--- src/rtl/ext_sram_arbiter_pkg.sv ---
// Shared encodings for the external SRAM bus arbiter:
// FSM states, transfer sizes and requester ids.
package ext_sram_arbiter_pkg;

  typedef enum logic [2:0] {
    S_IDLE,
    S_A_LO,
    S_A_HI,
    S_D_LO,
    S_A_LO2,
    S_D_HI,
    S_ACK
  } state_e;

  localparam logic [1:0] SZ_BYTE = 2'd0;
  localparam logic [1:0] SZ_HALF = 2'd1;
  localparam logic [1:0] SZ_WORD = 2'd2;

  localparam logic REQ_CPU = 1'b0;
  localparam logic REQ_DMA = 1'b1;

endpackage

--- src/rtl/ext_sram_arbiter_rr_arb2.sv ---
// Two-way round-robin grant. Ports: clk, rst, req[1:0],
// advance/adv_id (move pointer away from adv_id), gnt_valid, gnt_id.
module rr_arb2 (
  input  logic       clk,
  input  logic       rst,
  input  logic [1:0] req,
  input  logic       advance,
  input  logic       adv_id,
  output logic       gnt_valid,
  output logic       gnt_id
);

  logic ptr_q, ptr_d;

  always_comb begin
    gnt_valid = |req;
    gnt_id    = 1'b0;
    if (&req) gnt_id = ptr_q;
    else      gnt_id = req[1];
    ptr_d = ptr_q;
    if (advance) ptr_d = ~adv_id;
  end

  always_ff @(posedge clk) begin
    if (rst) ptr_q <= 1'b0;
    else     ptr_q <= ptr_d;
  end

endmodule

--- src/rtl/ext_sram_arbiter.sv ---
// Shares the 16-bit muxed SRAM pad bus between CPU (0) and DMA (1).
// Ports: req/addr/we/size/wdata/ack per requester, rdata, busy, pad
// side bus_out/bus_in/le_lo/le_hi/OEb/WEb_lo/WEb_hi/bus_dir.
// Option EXTMEM_WAIT_EN stretches data phases by WAIT_CYCLES.
module ext_sram_arbiter #(
  parameter int unsigned WAIT_CYCLES = 1
) (
  input  logic        clk,
  input  logic        rst,
  input  logic        req0,
  input  logic        req1,
  input  logic [31:0] addr0,
  input  logic [31:0] addr1,
  input  logic        we0,
  input  logic        we1,
  input  logic [1:0]  size0,
  input  logic [1:0]  size1,
  input  logic [31:0] wdata0,
  input  logic [31:0] wdata1,
  output logic        ack0,
  output logic        ack1,
  output logic [31:0] rdata,
  output logic        busy,
  output logic [15:0] bus_out,
  input  logic [15:0] bus_in,
  output logic        le_lo,
  output logic        le_hi,
  output logic        OEb,
  output logic        WEb_lo,
  output logic        WEb_hi,
  output logic        bus_dir
);

  import ext_sram_arbiter_pkg::*;

  state_e      state_q, state_d;
  logic        gid_q, gid_d;
  logic [31:0] addr_q, addr_d;
  logic        we_q, we_d;
  logic [1:0]  size_q, size_d;
  logic [31:0] wdata_q, wdata_d;
  logic [31:0] rdata_q, rdata_d;
  logic [15:0] bus_q, bus_d;
  logic        oeb_q, oeb_d;
  logic        webl_q, webl_d;
  logic        webh_q, webh_d;
  logic        lel_q, lel_d;
  logic        leh_q, leh_d;
  logic        dir_q, dir_d;
  logic        ack0_q, ack0_d;
  logic        ack1_q, ack1_d;
  logic [15:0] hw;
  logic [7:0]  lane;
  logic        gnt_valid, gnt_id;
  logic        wait_done;

  rr_arb2 u_arb (
    .clk       (clk),
    .rst       (rst),
    .req       ({req1, req0}),
    .advance   (state_q == S_ACK),
    .adv_id    (gid_q),
    .gnt_valid (gnt_valid),
    .gnt_id    (gnt_id)
  );

`ifdef EXTMEM_WAIT_EN
  localparam int WCW =
    (WAIT_CYCLES > 0) ? $clog2(WAIT_CYCLES + 1) : 1;
  logic [WCW-1:0] wcnt_q, wcnt_d;

  assign wait_done = (wcnt_q == WCW'(WAIT_CYCLES));

  always_comb begin
    wcnt_d = '0;
    if ((state_q == S_D_LO || state_q == S_D_HI)
        && !wait_done)
      wcnt_d = wcnt_q + 1'b1;
  end

  always_ff @(posedge clk) begin
    if (rst) wcnt_q <= '0;
    else     wcnt_q <= wcnt_d;
  end
`else
  logic unused_wait;
  assign unused_wait = |WAIT_CYCLES;
  assign wait_done   = 1'b1;
`endif

  // Transfer sequencing; bus_in is sampled in the last data-phase cycle.
  always_comb begin
    state_d = state_q;
    gid_d   = gid_q;
    addr_d  = addr_q;
    we_d    = we_q;
    size_d  = size_q;
    wdata_d = wdata_q;
    rdata_d = rdata_q;
    lane    = addr_q[0] ? bus_in[15:8] : bus_in[7:0];
    unique case (state_q)
      S_IDLE: begin
        if (gnt_valid) begin
          gid_d   = gnt_id;
          addr_d  = gnt_id ? addr1 : addr0;
          we_d    = gnt_id ? we1 : we0;
          size_d  = gnt_id ? size1 : size0;
          wdata_d = gnt_id ? wdata1 : wdata0;
          rdata_d = '0;
          state_d = S_A_LO;
        end
      end
      S_A_LO:  state_d = S_A_HI;
      S_A_HI:  state_d = S_D_LO;
      S_D_LO: begin
        if (wait_done) begin
          if (!we_q)
            rdata_d = (size_q == SZ_BYTE) ?
                      {24'h0, lane} : {16'h0, bus_in};
          state_d = (size_q == SZ_BYTE || size_q == SZ_HALF) ?
                    S_ACK : S_A_LO2;
        end
      end
      S_A_LO2: state_d = S_D_HI;
      S_D_HI: begin
        if (wait_done) begin
          if (!we_q) rdata_d[31:16] = bus_in;
          state_d = S_ACK;
        end
      end
      S_ACK:   state_d = S_IDLE;
      default: state_d = S_IDLE;
    endcase
  end

  // Pad strobes are registered from the next state so they line up
  // with the state they belong to.
  always_comb begin
    bus_d  = '0;
    oeb_d  = 1'b1;
    webl_d = 1'b1;
    webh_d = 1'b1;
    lel_d  = 1'b0;
    leh_d  = 1'b0;
    hw     = (state_d == S_D_HI) ? wdata_d[31:16] : wdata_d[15:0];
    unique case (state_d)
      S_A_LO: begin
        bus_d = addr_d[16:1];
        lel_d = 1'b1;
      end
      S_A_HI: begin
        bus_d = {1'b0, addr_d[31:17]};
        leh_d = 1'b1;
      end
      S_A_LO2: begin
        bus_d = addr_d[16:1] | 16'd1;
        lel_d = 1'b1;
      end
      S_D_LO, S_D_HI: begin
        if (!we_d) begin
          oeb_d = 1'b0;
        end else if (size_d == SZ_BYTE) begin
          bus_d  = addr_d[0] ? {wdata_d[7:0], 8'h00}
                             : {8'h00, wdata_d[7:0]};
          webh_d = ~addr_d[0];
          webl_d = addr_d[0];
        end else begin
          bus_d  = hw;
          webh_d = 1'b0;
          webl_d = 1'b0;
        end
      end
      default: ;
    endcase
    dir_d  = ~(lel_d | leh_d | ~webl_d | ~webh_d);
    ack0_d = (state_d == S_ACK) && (gid_d == REQ_CPU);
    ack1_d = (state_d == S_ACK) && (gid_d == REQ_DMA);
  end

  always_ff @(posedge clk) begin
    if (rst) begin
      state_q <= S_IDLE;
      gid_q   <= 1'b0;
      addr_q  <= '0;
      we_q    <= 1'b0;
      size_q  <= '0;
      wdata_q <= '0;
      rdata_q <= '0;
      bus_q   <= '0;
      oeb_q   <= 1'b1;
      webl_q  <= 1'b1;
      webh_q  <= 1'b1;
      lel_q   <= 1'b0;
      leh_q   <= 1'b0;
      dir_q   <= 1'b1;
      ack0_q  <= 1'b0;
      ack1_q  <= 1'b0;
    end else begin
      state_q <= state_d;
      gid_q   <= gid_d;
      addr_q  <= addr_d;
      we_q    <= we_d;
      size_q  <= size_d;
      wdata_q <= wdata_d;
      rdata_q <= rdata_d;
      bus_q   <= bus_d;
      oeb_q   <= oeb_d;
      webl_q  <= webl_d;
      webh_q  <= webh_d;
      lel_q   <= lel_d;
      leh_q   <= leh_d;
      dir_q   <= dir_d;
      ack0_q  <= ack0_d;
      ack1_q  <= ack1_d;
    end
  end

  // Latch enables are high-phase pulses for the '573 latches.
  assign le_lo   = lel_q & clk;
  assign le_hi   = leh_q & clk;
  assign bus_out = bus_q;
  assign OEb     = oeb_q;
  assign WEb_lo  = webl_q;
  assign WEb_hi  = webh_q;
  assign bus_dir = dir_q;
  assign ack0    = ack0_q;
  assign ack1    = ack1_q;
  assign rdata   = rdata_q;
  assign busy    = (state_q != S_IDLE);

endmodule

--- config.mk ---
export PLATFORM = ihp-sg13g2
export DESIGN_NAME = ext_sram_arbiter
export DESIGN_NICKNAME = d
export VERILOG_FILES = /design/src/rtl/ext_sram_arbiter_pkg.sv /design/src/rtl/ext_sram_arbiter_rr_arb2.sv /design/src/rtl/ext_sram_arbiter.sv
export SDC_FILE = /design/constraint.sdc
export NUM_CORES = 1
export LEC_CHECK = 0
export BUFFER_PORTS_ARGS = -buffer_cell sg13g2_buf_2
export CAP_MARGIN = 20
export CORE_MARGIN = 20
export CORE_UTILIZATION = 46
export CTS_BUF_LIST = sg13g2_buf_8
export CTS_CLUSTER_DIAMETER = 30
export CTS_CLUSTER_SIZE = 7
export DETAILED_ROUTE_END_ITERATION = 10
export PLACE_DENSITY_LB_ADDON = 0.12
export SYNTH_ARGS = -nofsm -noshare
export SYNTH_HDL_FRONTEND = slang
export SYNTH_SLANG_ARGS = --single-unit
export TNS_END_PERCENT = 1
--- constraint.sdc ---
create_clock -name clk -period 2.7 [get_ports clk]
set_clock_uncertainty 0.2 [all_clocks]
set_input_delay 0.54 -clock clk [delete_from_list [all_inputs] [get_ports clk]]
set_output_delay 0.54 -clock clk [all_outputs]
set_load 0.02 [all_outputs]
==> results.yml <==
status:
  status: "complete, but fails checks"
  violations: "fanout limit"
yosys:
  synth-seq-cells: 127
  netlist_instances: 757
  yosysSeqAreaShare: 0.506
  ys_warn_count: 1
  syn_area_mm2: 0.0123
  avgSynthCellArea_um2: 16.2
  synth_cell_type_count: 32
critical_path:
  critPathCaptureType: "output port"
  r2r_start: "state_q[2]"
  path_max_fanout: 2
  worstPathRequired_ps: 1960
  critPathLaunch: "clk"
  crit_top_cell: "buf_8"
  critPathKind: "clock port to output port"
  cpPeakStageDelay_ps: 90
  cp.arrival_ps: 1640
  worst_setup_path_start_kind: "clock port"
  path_cells: "buf_8 -> buf_8 -> and2_1 -> buf_2"
  critical-path-slowest-cell: "buf_2"
  r2r_cells: 9
global_routing:
  grt_pass1_vias: 6675
  overflow: 0
  track_usage: 0.0967
  grt_pass1_wl_mm: 45.4
  grt_max_degree: 17
  antenna_found_initial: 0
routing:
  viasPerCell: 5.37
  drtIter0Drc: 284
  vias: 6238
  wl_per_cell_um: 26.0
  ant_nets: 0
  totalWireLength_mm: 30.2
  dr.pass1.iters: 4
  drc: 0
timing:
  setup_viol: 0
  rsz0062_at_grt: "no"
  drv_fanout: 1
  setup_ws_ps: 316
  slew_viol_final: 0
  hold_viol_final: 0
  tightest_slew_ps: 487
  tns_ps: 0
  relSlewSlack: 0.806
final_layout:
  seq_area_mm2: 0.00622
  fill_cells: 1398
  fin_nets: 1315
  multi_input_area_mm2: 0.00537
  drive_gt1_frac: 0.235
  area_growth_pct: 33.1
  stdcell_count: 1161
  finalInstanceArea_mm2: 0.0164
  diodes: 0
floorplanning:
  die_area_mm2: 0.0414
  initial_core_util: 0.474
  fp.coreArea_mm2: 0.0259
  tapCellCount: 0
  fp-row-count: 42
  fp.dieW_um: 203
  pin_count: 211
  die_height_um: 203
cts:
  postCtsSetupRepairBufs: 0
  hold_buffers: 0
  clk_latency_ps: 360
  clk_pin_slew_ps: 20
  cts_resized: 0
  cts_tree: "built"
power_and_ir_drop:
  leakage_nw: 686
  power_density_mw_per_mm2: 339
  peakVddDrop_v: 0.00690
place:
  place_congestion: 0.576
  placed_cell_area_mm2: 0.0151
  dp_cells: 1106
  post-place-ws_ps: 459
  dpl.hpwl_mm: 24.5
  io_buffers: 210
min_path:
  hold_class: "flop to flop"
  hold-path-cell-count: 2
  min-delay-start: "rdata[13]"
job:
  maxCapViolations: 0
logic make-up after synthesis:
group / share of synthesized area
and+or+nand+nor: 0.231
AOI/OAI and AO/OA: 0.116
DFF: 0.506
buffers and inverters: 0.0563
muxes: 0.0886
xor gates and xnor gates: 0.00118
other: 0.000591
cell type report:
cell class | count | share of cell area
multi-input combinational | 545 | 0.328
clock buffer | 55 | 0.0776
timing repair buffer | 286 | 0.150
tie | 127 | 0.0564
clock inverter | 2 | 0.000666
sequential | 127 | 0.380
inverter | 19 | 0.00632
power breakdown:
part	switching [mW]	internal [mW]
Clock	0.653	1.44
Sequential	0.0475	2.74
Combinational	0.387	0.276
metrics by stage:
| step | hold WS (ps) | total power, mW | utilization |
|---|---|---|---|
| global placement | 82.2 | 3.47 | 0.582 |
| global route | 108 | 5.75 | 0.631 |
| finish | 93.2 | 5.54 | 0.631 |
| CTS | 94.6 | 5.56 | 0.631 |
| floorplan | 74.0 | 3.24 | - |
| detailed placement | 87.9 | 3.48 | 0.582 |
worst paths after layout:
kind,slack (ps),end
worst max register to register,650,bus_out[12]
worst min register to register,90,rdata[13]
worst min-delay path,90,rdata[13]
worst max-delay path,320,le_lo
cells in the final DEF (no fill, tap or decap), types with 8 or more instances in the layout:
| master | instances |
|---|---|
| buf_2 | 213 |
| buf_1 | 75 |
| nor3_1 | 44 |
| nor4_1 | 9 |
| nor2b_1 | 18 |
| nand3_1 | 32 |
| a21oi_1 | 52 |
| buf_8 | 53 |
| a22oi_1 | 51 |
| tiehi | 127 |
| o21ai_1 | 27 |
| nand2_1 | 64 |
| a21o_1 | 8 |
| dfrbpq_1 | 127 |
| and2_1 | 10 |
| inv_1 | 21 |
| nor2_1 | 141 |
| mux2_1 | 60 |
synthesized netlist by cell type (all sizes together):
cell	number	area [µm²]
a21o	9	116
a21oi	52	472
a221oi	3	43.5
a22oi	51	553
and2	10	90.7
and3	4	50.8
and4	1	14.5
buf	65	588
dfrbpq	127	6220
inv	19	103
mux2	60	1090
nand2	64	464
nand2b	3	27.2
nand3	32	290
nand3b	2	25.4
nor2	142	1030
nor2b	19	176
nor3	48	464
nor4	9	98.0
o21ai	27	245
or2	3	27.2
or3	1	12.7
or4	4	58.1
tiehi	1	7.26
xor2	1	14.5
registers in the layout (all words and copies together), names as in the netlist:
name,count
OEb,1
WEb_hi,1
WEb_lo,1
ack0,1
ack1,1
addr_q,31
bus_dir,1
bus_out,16
gid_q,1
leh_q,1
lel_q,1
rdata,32
size_q,2
state_q,3
u_arb.ptr_q,1
wdata_q,32
we_q,1
layer usage:
| metal | routed length, µm | share of wire | global-route usage | up-vias |
|---|---|---|---|---|
| Metal5 | 26 | 0.00086 | 0 | - |
| Metal4 | 563 | 0.019 | 0 | 4 |
| Metal3 | 14800 | 0.49 | 0.172 | 83 |
| Metal2 | 14800 | 0.49 | 0.220 | 2754 |
| Metal1 | - | - | - | 3397 |
worst max-delay path: cells and delay by family:
kind | cells | cell delay [ps]
buffers and inverters | 3 | 220
AND/OR/NAND/NOR | 1 | 70
(Power assumes the default switching activity.)
